### src/rtl/uart_tx_arb.sv
// rtl/uart_tx_arb.sv - packet-level round-robin arbiter in front of a UART byte transmitter
//
// Shares one UART TX serializer between N_SRC AXI-Stream byte sources. A granted
// source keeps the transmitter from its first byte through its tlast byte, with an
// optional source-ID header byte in front of each packet and a mid-packet stall
// watchdog that revokes a grant whose owner stops supplying bytes.
//
// Ports:
//   clk          clock
//   rst          asynchronous active-high reset
//   s_tdata      source bytes, source i at [8i+7:8i]
//   s_tvalid     per-source valid
//   s_tlast      per-source end of packet
//   s_tready     per-source ready, at most one bit set (combinational)
//   tx_data      byte to the serializer, valid while tx_start is high
//   tx_start     one-cycle request to the serializer
//   tx_busy      serializer busy
//   grant_valid  a source currently owns the transmitter
//   grant_id     index of the owning source
//   err_timeout  one-cycle pulse when the watchdog revokes a grant
`timescale 1ns/1ps

module uart_tx_arb #(
  parameter int         N_SRC     = 4,
  parameter bit         INSERT_ID = 1'b1,
  parameter logic [7:0] ID_BASE   = 8'hA0,
  parameter int         TIMEOUT   = 1024
) (
  input  logic                       clk,
  input  logic                       rst,
  input  logic [8*N_SRC-1:0]         s_tdata,
  input  logic [N_SRC-1:0]           s_tvalid,
  input  logic [N_SRC-1:0]           s_tlast,
  output logic [N_SRC-1:0]           s_tready,
  output logic [7:0]                 tx_data,
  output logic                       tx_start,
  input  logic                       tx_busy,
  output logic                       grant_valid,
  output logic [$clog2(N_SRC)-1:0]   grant_id,
  output logic                       err_timeout
);

  localparam int IW = $clog2(N_SRC);
  // Stall counter only has to hold TIMEOUT-1; the revoke fires on that value.
  localparam int CW = (TIMEOUT > 1) ? $clog2(TIMEOUT) : 1;
  localparam logic [CW-1:0] STALL_MAX = CW'((TIMEOUT > 0) ? TIMEOUT - 1 : 0);

  typedef enum logic [2:0] {
    S_IDLE,
    S_HDR,
    S_LOAD,
    S_ISSUE,
    S_GUARD,
    S_DRAIN
  } state_t;

  state_t          state;
  logic [IW-1:0]   last_grant;
  logic [CW-1:0]   stall_cnt;
  logic            last_f;
  logic            hdr_done;

  logic [IW-1:0]   pick_id;
  logic            pick_found;
  logic [IW-1:0]   idx;

  logic            sel_valid;
  logic            sel_last;
  logic [7:0]      sel_data;
  logic            handshake;

  // Round-robin pick: scan from the farthest candidate back to last_grant+1 so
  // the nearest requester after last_grant is the final (winning) assignment.
  always_comb begin
    pick_id    = last_grant;
    pick_found = 1'b0;
    idx        = '0;
    for (int k = N_SRC; k >= 1; k--) begin
      idx = IW'((int'(last_grant) + k) % N_SRC);
      if (s_tvalid[idx]) begin
        pick_id    = idx;
        pick_found = 1'b1;
      end
    end
  end

  // Only the granted source is ever looked at; other sources' lines are ignored.
  assign sel_valid = s_tvalid[grant_id];
  assign sel_last  = s_tlast[grant_id];
  assign sel_data  = s_tdata[{grant_id, 3'b000} +: 8];
  assign handshake = (state == S_LOAD) && !tx_busy && sel_valid;

  always_comb begin
    s_tready = '0;
    if (state == S_LOAD && !tx_busy) begin
      s_tready[grant_id] = 1'b1;
    end
  end

  always_ff @(posedge clk or posedge rst) begin
    if (rst) begin
      state       <= S_IDLE;
      last_grant  <= IW'(N_SRC - 1);
      stall_cnt   <= '0;
      last_f      <= 1'b0;
      hdr_done    <= 1'b0;
      tx_data     <= 8'h00;
      tx_start    <= 1'b0;
      grant_valid <= 1'b0;
      grant_id    <= '0;
      err_timeout <= 1'b0;
    end else begin
      tx_start    <= 1'b0;
      err_timeout <= 1'b0;
      case (state)
        S_IDLE: begin
          last_f    <= 1'b0;
          stall_cnt <= '0;
          // Without a header the packet is allowed to end right away.
          hdr_done  <= !INSERT_ID;
          if (pick_found) begin
            grant_id    <= pick_id;
            last_grant  <= pick_id;
            grant_valid <= 1'b1;
            state       <= INSERT_ID ? S_HDR : S_LOAD;
          end
        end
        S_HDR: begin
          if (!tx_busy) begin
            tx_start <= 1'b1;
            tx_data  <= ID_BASE + 8'(grant_id);
            hdr_done <= 1'b1;
            last_f   <= 1'b0;
            state    <= S_GUARD;
          end
        end
        S_LOAD: begin
          if (handshake) begin
            // tx_start is raised here so it is high during the ISSUE cycle.
            tx_data   <= sel_data;
            last_f    <= sel_last;
            tx_start  <= 1'b1;
            stall_cnt <= '0;
            state     <= S_ISSUE;
          end else if (!sel_valid) begin
            if (TIMEOUT != 0 && stall_cnt == STALL_MAX) begin
              // last_grant is left on the revoked source so it ranks last next time.
              err_timeout <= 1'b1;
              grant_valid <= 1'b0;
              stall_cnt   <= '0;
              state       <= S_IDLE;
            end else begin
              stall_cnt <= stall_cnt + 1'b1;
            end
          end
        end
        S_ISSUE: begin
          state <= S_GUARD;
        end
        S_GUARD: begin
          // Serializer raises busy one cycle after the start; don't trust it yet.
          state <= S_DRAIN;
        end
        S_DRAIN: begin
          if (!tx_busy) begin
            if (last_f && hdr_done) begin
              grant_valid <= 1'b0;
              state       <= S_IDLE;
            end else begin
              state <= S_LOAD;
            end
          end
        end
        default: begin
          grant_valid <= 1'b0;
          state       <= S_IDLE;
        end
      endcase
    end
  end

endmodule

### config.mk
export PLATFORM = ihp-sg13g2
export DESIGN_NAME = uart_tx_arb
export DESIGN_NICKNAME = d
export VERILOG_FILES = /design/src/rtl/uart_tx_arb.sv
export SDC_FILE = /design/constraint.sdc
export NUM_CORES = 1
export LEC_CHECK = 0
export BUFFER_PORTS_ARGS = -buffer_cell sg13g2_buf_4
export CORE_MARGIN = 20
export CORE_UTILIZATION = 57
export CTS_CLUSTER_DIAMETER = 120
export DETAILED_ROUTE_END_ITERATION = 16
export PLACE_DENSITY = 0.94
export SLEW_MARGIN = 20
export SYNTH_ARGS = -nofsm -noshare
export SYNTH_HDL_FRONTEND = slang
export SYNTH_SLANG_ARGS = --single-unit
export TNS_END_PERCENT = 20
### constraint.sdc
create_clock -name clk -period 2.15 [get_ports clk]
set_clock_uncertainty 0.15 [all_clocks]
set_input_delay 0.3225 -clock clk [delete_from_list [all_inputs] [get_ports clk]]
set_output_delay 0.3225 -clock clk [all_outputs]
set_load 0.01 [all_outputs]
Word-level counts from Yosys, hierarchy flattened
Index checks and enable logic that the tools add are counted.
{"block": "classes", "order_cmp": 6, "n_reduce_logical": 18, "bitwise_logic": 1, "shift": 1, "add_sub_neg": 6, "eq_ne": 16, "muxes": 57}
{"cell": "$shiftx A32 B6 Y8", "n": 1}
{"cell": "$mux W10", "n": 3}
{"cell": "$mux W1", "n": 26}
{"cell": "$pmux W10 S2", "n": 1}
{"cell": "$mux W3", "n": 6}
{"cell": "$pmux W3 S6", "n": 1}
{"cell": "$mux W8", "n": 2}
{"cell": "$pmux W8 S2", "n": 1}
{"cell": "$lt A2 B3 Y1 const B", "n": 5}
{"cell": "$ne A2 B2 Y1 const B", "n": 7}
{"cell": "$bmux W1 S2", "n": 6}
{"cell": "$add A10 B1 Y10 const B", "n": 1}
{"cell": "$eq A10 B10 Y1 const B", "n": 1}
{"cell": "$mux W2", "n": 5}
{"cell": "$add A8 B2 Y8 const A", "n": 1}
{"cell": "$reduce_and A7 Y1", "n": 1}
{"cell": "$eq A3 B2 Y1 const B", "n": 2}
{"cell": "$eq A3 B3 Y1 const B", "n": 2}
{"cell": "$reduce_and A2 Y1", "n": 3}
{"cell": "$reduce_and A3 Y1", "n": 2}
{"cell": "$reduce_bool A2 Y1", "n": 3}
{"cell": "$reduce_and A5 Y1", "n": 1}
{"cell": "$add A2 B1 Y2 const B", "n": 2}
{"cell": "$add A2 B2 Y2 const B", "n": 2}
{"cell": "other kinds (16)", "n": 20}
{"block": "word_totals", "inputBits": 43, "output_inout_bits": 17, "reg_bits": 30, "elab_cells": 115}

Longest topological paths before layout
Gate-level depths: netlist of run 1.
{"block": "logic_depth", "ltp_word": 9, "ltp_mapped": 8, "mapped_depth_nobuf": 5}

Worst setup path after synthesis of run 1
No wires, ideal clock.
{"block": "synth_timing", "path_type": "reg2reg", "start": "reg grant_id[1]", "end": "reg tx_data[0]", "path_slack_ns": 0.664, "path_buffers": 3, "t_required_ns": 1.878, "stages_incl_launch_ff": 9, "arrival_time_ns": 1.214, "synth_period_minus_slack_ns": 1.486, "setup_time_ns": 0.122, "cell_sequence": "dfrbpq_1 -> buf_8 -> mux4_1 -> and2_1 -> buf_8 -> nor2b_2 -> or2_1 -> buf_8 -> mux2_1"}
{"block": "synth_via", "elab_chain_len": 5, "word_cells_on_any_way": 8, "cone_classes": "eq/ne (1); shift (1); mux (4); reduce/logical (2)"}
{"element": "from (decl)", "line": "39", "text": "output logic [$clog2(N_SRC)-1:0] grant_id,"}
{"element": "from (signal assigned)", "line": "122", "text": "grant_id <= pick_id;"}
{"element": "parallel branches: the longest is 5 deep, another holds $shiftx A32 B6 Y8"}
{"element": "to (signal assigned)", "line": "131", "text": "tx_data <= ID_BASE + 8'(grant_id);"}
{"element": "to (signal assigned)", "line": "140", "text": "tx_data <= sel_data;"}
{"element": "to (decl)", "line": "35", "text": "output logic [7:0] tx_data,"}
Several ways; the timed one is not identified. The select of a mux whose other input is x is not followed.
A chain may end at the register's enable or synchronous reset.

Final worst setup path of run 1
{"block": "layout_timing", "start": "reg state[2]", "end": "out s_tready[3]"}
{"block": "layout_via", "elab_chain_len": 3}
{"element": "from (decl)", "line": "57", "text": "state_t state;"}
{"element": "from (signal assigned)", "line": "125", "text": "state <= INSERT_ID ? S_HDR : S_LOAD;"}
{"element": "$eq A3 B2 Y1", "line": "95", "text": "if (state == S_LOAD && !tx_busy) begin"}
{"element": "$logic_and A1 B1 Y1", "line": "95"}
{"element": "$mux W4", "line": "95"}
{"element": "to (decl)", "line": "34", "text": "output logic [N_SRC-1:0] s_tready,"}
Every way passes these cells.

==> flow_metrics.py, run 1 <==
metrics = {
    "sta": {
        "setup_viol": 0,
        "worst_slew_pin_slew_ns": 0.2905,
        "maxSlewViolCount": 0,
        "drv_fanout": 0,
        "period_needed_ns": 1.824,
        "relSlewSlack": 0.8841,
        "clock.fmax_mhz": 548.2,
        "hold_ws_ns": 0.1499,
        "postLayoutSetupSlackWorst_ns": 0.3258,
        "hold_viol": 0,
        "setup_tns_ns": 0,
        "period_share": 0.8485,
        "rsz0062_at_grt": "false",
    },
    "grt": {
        "busiest_layer": "Metal2",
        "grt-ovfl-total": 0,
        "grt_first_pass_wirelength_um": 11750,
        "metal2_usage": 0.2308,
        "grtUsagemetal3": 0.1056,
        "grtUsageTotal": 0.07994,
        "grt_pass1_vias": 1676,
        "grt_start_max_net_pins": 9,
        "grt_antenna_before_repair": 0,
        "grt_use_metal4": 0,
    },
    "place": {
        "postPlaceCellArea_um2": 4113,
        "portBuffers": 59,
        "globalplace.congestion": 0.5266,
        "place_ws_ns": 0.3766,
        "dpl.hpwl_um": 6266,
    },
    "final_layout": {
        "fin_nets": 312,
        "syn_to_final_growth_pct": 29.70,
        "diodes": 0,
        "final_cell_area_um2": 4255,
        "layout-drive-gt1-share": 0.2565,
    },
    "worst_setup_path": {
        "critPathBufInv": 3,
        "endpoint_kind": "primary output",
        "cp_max_fo": 8,
        "crit_type": "register to primary output",
        "crit_chain": "inv_1 > nand3_1 > buf_1 > nor4_1 > buf_4",
        "worst-endpoint-required_ns": 1.68,
        "critical_path.max_stage_delay_ns": 0.25,
        "critPathSlowestCell": "dfrbpq_1",
        "cp-start-kind": "register",
        "crit_arrival_ns": 1.35,
        "cp_top_family": "buffers and inverters",
    },
    "yosys": {
        "synth_simple_gate_area_frac": 0.2019,
        "yosys-mux-area-fraction": 0.1488,
        "syn-cell-area_um2": 3280,
        "synth_cell_types": 27,
        "ys.flop_type": "dfrbpq_1",
        "yosysWarnings": 1,
        "synth_comb_area_leader": "simple AND/OR/NAND/NOR gates",
        "synth_nets": 238,
        "synth_compound_area_frac": 0.1205,
        "syn_inst": 195,
        "avgSynthCellArea_um2": 16.82,
        "synth_xor_area_frac": 0.008850,
        "synth-seq-area-share": 0.4480,
        "netlist_top_cells_area": "dfrbpq_1 (45%), mux4_1 (10%), o21ai_1 (7.2%), nand2_1 (4.9%), mux2_1 (4.4%)",
        "ys_ff_latch": 30,
        "synth_top_area_frac": 0.4480,
        "synth_top_cell_by_area": "dfrbpq_1",
    },
    "route": {
        "detail_route.first_pass.iterations": 4,
        "drtIter0Drc": 105,
        "wl_per_cell_um": 28.22,
        "drc": 0,
        "routed_wl_um": 7591,
        "detail-route-antenna-nets": 0,
        "vias_per_cell": 6.316,
        "dr_total_vias": 1699,
    },
    "clock_tree": {
        "cts_hold_buf": 0,
        "htree_levels": 3,
        "insertion_delay_ns": 0.22,
        "clk_pin_slew_ns": 0.04,
        "cts_sinks": 30,
        "cts-root-buf": "buf_4",
        "clockBufferDepth": 2,
        "cts_setup_buffers": 0,
        "cts_buffers": 9,
        "cts_resized": 0,
        "cts_tree": "built",
    },
    "power_and_ir_drop": {
        "p_leak_nw": 108.1,
        "vdd_drop_max_v": 0.002816,
        "p_per_area_nw_per_um2": 500.8,
    },
    "floorplan": {
        "start_util": 0.6061,
        "fp-row-count": 19,
        "core-area_um2": 5412,
        "ios": 60,
        "die_area_um2": 13420,
        "num_tap_cells": 0,
        "die_height_um": 115.9,
        "die_w_um": 115.9,
    },
    "run": {
        "drv_cap": 0,
    },
    "run_status": {
        "status": "complete, no violations",
    },
    "hold_path": {
        "hp-class": "register to register",
    },
}
cell type report:
type                       instances  area (µm²)
clock buffer                       9       130.6
clock inverter                     2       10.89
fill                             213        1158
inverter                          19       103.4
multi-input combinational        135        1575
sequential                        30        1470
timing repair buffer              74       965.3
flip-flops by register name (all words and copies together) (netlist names):
register / flops
state: 3
grant_id: 2
hdr_done: 1
last_f: 1
stall_cnt: 10
tx_data: 8
grant_valid: 1
last_grant: 2
tx_start: 1
err_timeout: 1
per-stage QoR:
stage | std cells | power, mW | util
3_3_place_gp | 258 | 1.808 | 0.7600
4_1_cts | 269 | 2.134 | 0.7861
5_1_grt | 269 | 2.234 | 0.7861
2_1_floorplan | 195 | 1.606 | -
3_5_place_dp | 258 | 1.839 | 0.7600
6_report | 269 | 2.131 | 0.7861
final timing paths:
kind                              startpoint             to  slack (ns)  cells past startpoint
worst max-delay path                state[2]    s_tready[3]        0.33                      5
worst min-delay path            stall_cnt[9]   stall_cnt[9]        0.15                      2
worst max register to register   grant_id[1]     tx_data[0]        0.54                      5
worst min register to register  stall_cnt[9]   stall_cnt[9]        0.15                      2
max in group asynchronous                rst  last_grant[1]        1.14                      4
min in group asynchronous                rst     tx_data[5]        0.21                      2
cells by family (layout without fill, tap and decap cells):
logic type      count (synthesis)  count (layout)
mux                            17              17
compound gates                 40              40
simple gates                   76              76
flops                          30              30
buf+inv                        30             104
xor+xnor                        2               2
synth_stat cells (all sizes together), types with 5 or more instances:
| cell type | n |
|---|---|
| buf | 11 |
| mux2 | 8 |
| nor3 | 8 |
| a22oi | 5 |
| o21ai | 26 |
| nor4 | 5 |
| nand2 | 22 |
| nand3 | 8 |
| mux4 | 9 |
| inv | 19 |
| dfrbpq | 30 |
| nor2 | 13 |
metal layers:
metal / part of all wire / wire [µm]
Metal4: 0.031 / 239
Metal5: 0 / 0
Metal3: 0.38 / 2910
Metal2: 0.59 / 4441
placed cells by master (no fill, tap or decap), types with 2 or more instances in the layout:
master	Yosys	routed
nor4_1	5	5
buf_1	6	15
o21ai_1	26	26
buf_4	0	68
a21o_1	2	2
a21oi_1	4	4
and2_1	3	3
inv_1	19	21
mux4_1	9	9
nor3_1	8	8
nand4_1	3	3
mux2_1	8	8
or2_1	4	4
a22oi_1	5	5
a221oi_1	3	3
nor2_1	13	13
nand2_1	22	22
nor2b_1	3	3
nand3_1	8	8
nand2b_1	2	2
dfrbpq_1	30	30
and4_1	2	2
nand3b_1	2	2
where the power goes:
group | switching (mW) | internal (mW)
clock network | 0.135 | 0.155
logic | 0.360 | 0.423
registers | 0.0945 | 0.963
worst register-to-register path, stage delays in order, from the launching register on:
cell      delay [ns]
dfrbpq_1        0.19
mux4_1          0.29
and2_1          0.21
nor2b_2         0.22
or2_1           0.23
mux2_1          0.21
No activity file was read; power rests on OpenSTA's default activity.
==> inputs of run 2 (changes only) <==
ABC_AREA = 1   (was default)
CORE_UTILIZATION = 53   (was 57)
PLACE_DENSITY = 0.89   (was 0.94)
clock period = 1.8 ns   (was 2.15 ns; I/O delays follow)
==> run 2 against run 1 <==
Net effect:
- sequential power increased by 22%
- critical path depth increased by 6
- sequential cell count unchanged
- critical path type is now register to register
- total power increased by 30%
- core utilization decreased by 5.3 points
- largest power group unchanged
- synthesized area increased by 2.5%
- die area increased by 6.7%
- register-to-register slack got worse by 0.29 ns
- hold slack got worse by 0.0075 ns
- highest routed layer is now Metal5
- sequential share of layout area decreased by 1.1 points
==> flow_metrics.py, run 2 <==
metrics = {
    "sta": {
        "maxSlewViolCount": 0,
        "period_needed_ns": 1.551,
        "relSlewSlack": 0.9079,
        "drv_fanout": 0,
        "hold_viol": 0,
        "period_share": 0.8617,
        "clock.fmax_mhz": 644.7,
        "setup_viol": 0,
        "rsz0062_at_grt": "false",
        "worst_slew_pin_slew_ns": 0.2308,
        "setup_tns_ns": 0,
        "postLayoutSetupSlackWorst_ns": 0.2489,
    },
    "clock_tree": {
        "cts-root-buf": "buf_4",
        "cts_setup_buffers": 0,
        "htree_levels": 3,
        "clk_pin_slew_ns": 0.04,
        "cts_tree": "built",
        "insertion_delay_ns": 0.22,
        "cts_buffers": 9,
        "cts_sinks": 30,
        "clockBufferDepth": 2,
    },
    "worst_setup_path": {
        "critPathSlowestCell": "dfrbpq_1",
        "crit_chain": "inv_1 > nor2_2 > nand2_1 > o21ai_1 > nor2_1 > nor2_2 > nor2_2 > nor2_2 > nand2_2 > buf_1 > o21ai_1",
        "crit_arrival_ns": 1.49,
        "cp-start-kind": "register",
        "crit_type": "register to register",
        "cp_max_fo": 7,
        "endpoint_kind": "register",
        "rrSetupSlack_ns": 0.25,
        "worst-endpoint-required_ns": 1.73,
        "critical-path-top-cell-by-count": "nor2_2",
        "worst-r2r-cell-count": 11,
        "cp_top_family": "simple AND/OR/NAND/NOR gates",
        "critPathBufInv": 2,
        "critical_path.max_stage_delay_ns": 0.23,
        "rr_endpoint": "tx_data[6]",
        "r2r_start": "grant_id[0]",
    },
    "power_and_ir_drop": {
        "vdd_drop_max_v": 0.006773,
        "p_leak_nw": 127.1,
        "p_per_area_nw_per_um2": 631.4,
        "power_mw": 2.772,
    },
    "grt": {
        "busiest_layer": "Metal2",
        "grtUsageTotal": 0.07425,
        "grtUsagemetal3": 0.1141,
        "grt_pass1_vias": 1835,
        "grt_start_max_net_pins": 9,
        "grt-ovfl-total": 0,
        "grt_use_metal4": 0,
        "metal2_usage": 0.1930,
        "grt_antenna_before_repair": 0,
        "grt_first_pass_wirelength_um": 11680,
    },
    "yosys": {
        "syn-cell-area_um2": 3364,
        "avgSynthCellArea_um2": 13.35,
        "ys_ff_latch": 30,
        "synth-seq-area-share": 0.4370,
        "synth_nets": 295,
        "synth_top_cell_by_area": "dfrbpq_1",
        "yosysWarnings": 1,
        "ys_top_cells_by_count": "nand2_1 (51), dfrbpq_1 (30), inv_1 (29)",
        "yosysMostFrequentCell": "nand2_1",
        "ys.flop_type": "dfrbpq_1",
        "syn_inst": 252,
        "synth_top_area_frac": 0.4370,
        "netlist_top_cells_area": "dfrbpq_1 (44%), nand2_1 (11%), a22oi_1 (6.5%), nor2_1 (5.8%), o21ai_1 (4.9%)",
        "synth_cell_types": 25,
    },
    "route": {
        "drc": 0,
        "vias_per_cell": 5.585,
        "detail_route.first_pass.iterations": 4,
        "routed_wl_um": 7355,
        "dr_total_vias": 1832,
        "drtIter0Drc": 80,
        "wl_per_cell_um": 22.42,
        "detail-route-antenna-nets": 0,
    },
    "final_layout": {
        "layout-drive-gt1-share": 0.2591,
        "top_regs": "stall_cnt x10, tx_data x8, state x3",
        "regMostFlops": "stall_cnt",
        "syn_to_final_growth_pct": 30.53,
        "fin_util": 0.7333,
        "fin_nets": 371,
        "final_cell_mix": "buf_4 (68), nand2_1 (51), inv_1 (31)",
        "final_common_cell": "buf_4",
        "diodes": 0,
        "largest_reg_flops": 10,
    },
    "floorplan": {
        "start_util": 0.5618,
        "die_area_um2": 14320,
        "ios": 60,
        "die_height_um": 119.7,
        "die_w_um": 119.7,
        "num_tap_cells": 0,
        "fp-row-count": 20,
        "core-area_um2": 5988,
    },
    "place": {
        "dpl.hpwl_um": 6081,
        "place_ws_ns": 0.2178,
        "globalplace.congestion": 0.5250,
        "portBuffers": 59,
    },
    "hold_path": {
        "min-delay-start": "tx_data[3]",
        "hp-class": "register to register",
        "min_to": "tx_data[3]",
        "hold_depth": 2,
    },
    "run": {
        "drv_cap": 0,
    },
    "run_status": {
        "status": "complete, no violations",
    },
}
## run 2: report_power, final
part | total, mW | switching (mW) | internal (mW)
Sequential | 1.29 | 0.111 | 1.18
Combinational | 1.14 | 0.654 | 0.484
Clock | 0.345 | 0.159 | 0.186
Total | 2.77 | 0.925 | 1.85
## run 2: layout make-up
| cell class | instances | area (µm²) |
|---|---|---|
| multi-input cells | 183 | 1649 |
| fillers | 295 | 1597 |
| flip-flops and latches | 30 | 1470 |
| repair buffers | 73 | 958.0 |
| inverters | 31 | 172.4 |
| clock buffers | 9 | 130.6 |
| clock inverters | 2 | 10.89 |
## run 2: metrics by stage
step	std cells	hold slack [ns]	cell area (µm²)
after global placement	317	0.1292	4246
after global routing	328	0.1670	4391
after floorplan	252	0.1113	3364
after CTS	328	0.1447	4387
after detailed placement	317	0.1337	4246
final	328	0.1423	4391
## run 2: cell families (layout without fill, tap and decap cells)
kind of cell    count (synthesis)  count (layout)  synth area share
compound gates                 57              57            0.1724
xor+xnor                        2               2          0.008632
buf+inv                        39             115           0.07391
flops                          30              30            0.4370
simple gates                  124             124            0.3081
## run 2: worst min-delay path, stage by stage (launching register included)
cell and delay (ns):
dfrbpq_1 0.18, nand2_1 0.04, o21ai_1 0.04
## run 2: repair_timing
action / in CTS / in global routing
hold buffers: 0 / 0
setup endpoints to repair: 0 / 1
hold endpoints to repair: 0 / 0
resized for setup: 0 / 1
## run 2: how the worst max path moves through the flow
stage	start	to	cells past startpoint	slack, ns
floorplan	grant_id[0]	tx_data[0]	11	0.55
global placement	grant_id[0]	tx_data[6]	11	0.31
detailed placement	grant_id[0]	tx_data[6]	11	0.22
CTS	grant_id[0]	tx_data[6]	11	0.20
global route	grant_id[0]	tx_data[6]	11	0.06
finish	grant_id[0]	tx_data[6]	11	0.25
## run 2: routing by layer
| metal | vias to the layer above | routed length, µm |
|---|---|---|
| Metal3 | 22 | 3181 |
| Metal4 | 2 | 108 |
| Metal2 | 803 | 4062 |
| Metal1 | 1005 | - |
| Metal5 | - | 2 |
==> inputs of run 3 (changes only) <==
REMOVE_ABC_BUFFERS = 1   (was default)
clock period = 1.5 ns   (was 1.8 ns; I/O delays follow)
==> run 3 against run 2 <==
Net effect:
- global-route usage rose by 0.28 points
- die area is the same
- critical path depth shrank 5
- core utilization rose by 1.9 points
- total power is 24% higher
==> flow_metrics.py, run 3 (same netlist as run 2, synthesis figures left out) <==
metrics = {
    "route": {
        "detail_route.first_pass.iterations": 4,
        "routed_wl_um": 7681,
        "wl_per_cell_um": 22.79,
        "dr_total_vias": 1940,
        "drtIter0Drc": 106,
        "drc": 0,
        "vias_per_cell": 5.757,
        "detail-route-antenna-nets": 0,
    },
    "place": {
        "placed_cells": 323,
        "dpl.hpwl_um": 6252,
        "place_ws_ns": 0.03427,
        "globalplace.congestion": 0.5278,
        "portBuffers": 59,
    },
    "grt": {
        "grtUsageTotal": 0.07701,
        "grt_start_max_net_pins": 9,
        "grt_first_pass_wirelength_um": 12070,
        "grt-ovfl-total": 0,
        "grt_antenna_before_repair": 0,
        "grt_pass1_vias": 1895,
    },
    "clock_tree": {
        "cts_sinks": 30,
        "cts_tree": "built",
        "insertion_delay_ns": 0.22,
        "cts_buffers": 9,
        "cts-root-buf": "buf_4",
        "htree_levels": 3,
        "clockBufferDepth": 2,
        "clk_pin_slew_ns": 0.04,
    },
    "worst_setup_path": {
        "critPathSlowestCell": "dfrbpq_2",
        "endpoint_kind": "primary output",
        "critPathBufInv": 4,
        "cp_max_fo": 6,
        "crit_chain": "inv_1 > nor2_2 > buf_4 > buf_2 > nor2b_1 > buf_4",
        "cp_top_family": "buffers and inverters",
        "crit_type": "register to primary output",
        "worst-endpoint-required_ns": 1.12,
        "crit_arrival_ns": 1.04,
        "critical-path-top-cell-by-count": "buf_4",
        "cp-start-kind": "register",
        "critical_path.max_stage_delay_ns": 0.22,
    },
    "power_and_ir_drop": {
        "power_mw": 3.447,
        "p_per_area_nw_per_um2": 765.4,
        "vdd_drop_max_v": 0.01365,
        "p_leak_nw": 121.7,
    },
    "floorplan": {
        "core-area_um2": 5988,
        "die_w_um": 119.7,
        "start_util": 0.5618,
        "fp-row-count": 20,
        "die_height_um": 119.7,
        "ios": 60,
        "num_tap_cells": 0,
        "die_area_um2": 14320,
    },
    "sta": {
        "maxSlewViolCount": 0,
        "worst_slew_pin_slew_ns": 0.2360,
        "drv_fanout": 0,
        "rsz0062_at_grt": "true",
        "hold_ws_ns": 0.1179,
        "hold_viol": 0,
        "setup_viol": 0,
        "period_share": 0.9433,
        "clock.fmax_mhz": 706.7,
        "relSlewSlack": 0.9059,
        "postLayoutSetupSlackWorst_ns": 0.08500,
        "period_needed_ns": 1.415,
    },
    "final_layout": {
        "instances_no_fill": 337,
        "layout-drive-gt1-share": 0.2849,
        "final_cell_mix": "buf_4 (70), nand2_1 (50), inv_1 (30)",
        "fillers": 281,
        "diodes": 0,
        "fin_util": 0.7521,
        "ff_latch_area_um2": 1471,
        "final_common_cell": "buf_4",
        "multi_input_area_um2": 1675,
        "top_regs": "stall_cnt x10, tx_data x8, state x3",
        "regMostFlops": "stall_cnt",
        "syn_to_final_growth_pct": 33.87,
        "largest_reg_flops": 10,
        "fin_nets": 380,
    },
    "hold_path": {
        "hp-class": "primary input to register",
    },
    "run": {
        "drv_cap": 0,
    },
    "run_status": {
        "status": "complete, no violations",
    },
}
run 3: layout make-up:
class	count	area share
clock buffer	9	0.02901
clock inverter	2	0.002417
inverter	31	0.03868
multi-input combinational	183	0.3719
sequential	30	0.3268
timing repair buffer	82	0.2313
run 3: path summary, 6_finish.rpt:
path,slack [ns],endpoint,start,cells after the start
hold / removal,0.12,last_f,s_tlast[0],3
setup / recovery,0.08,s_tready[2],grant_id[1],6
setup reg to reg,0.11,state[0],stall_cnt[0],8
hold reg to reg,0.14,stall_cnt[5],stall_cnt[5],2
min in group asynchronous,0.15,stall_cnt[8],rst,2
max in group asynchronous,0.74,stall_cnt[9],rst,3
run 3: per-stage QoR:
step	TNS, ns	cell area (µm²)
floorplan	-0.2007	3288
global placement	0	4297
detailed placement	0	4297
CTS	0	4442
global route	-0.01405	4503
finish	0	4503
run 3: timing repair:
action,in CTS,in global routing
setup buffers,0,3
hold buffers,0,0
setup endpoints to repair,1,26
resized for setup,2,10
pin swaps,0,2
run 3: worst min-delay path, cell delays in order:
cell and delay [ns]:
buf_4 0.06, a221oi_1 0.11, o21ai_1 0.06
run 3: power breakdown:
| group | internal, mW | switching (mW) |
|---|---|---|
| sequential | 1.41 | 0.131 |
| clock | 0.223 | 0.196 |
| combinational | 0.636 | 0.845 |
| total | 2.27 | 1.17 |
run 3: routing by layer:
metal / up-vias / global-route usage / wire, µm
Metal1: 1025 / - / -
Metal2: 878 / 0.2105 / 4240
Metal3: 37 / 0.1106 / 3214
Metal4: 0 / 0 / 225
Metal5: - / 0 / 0
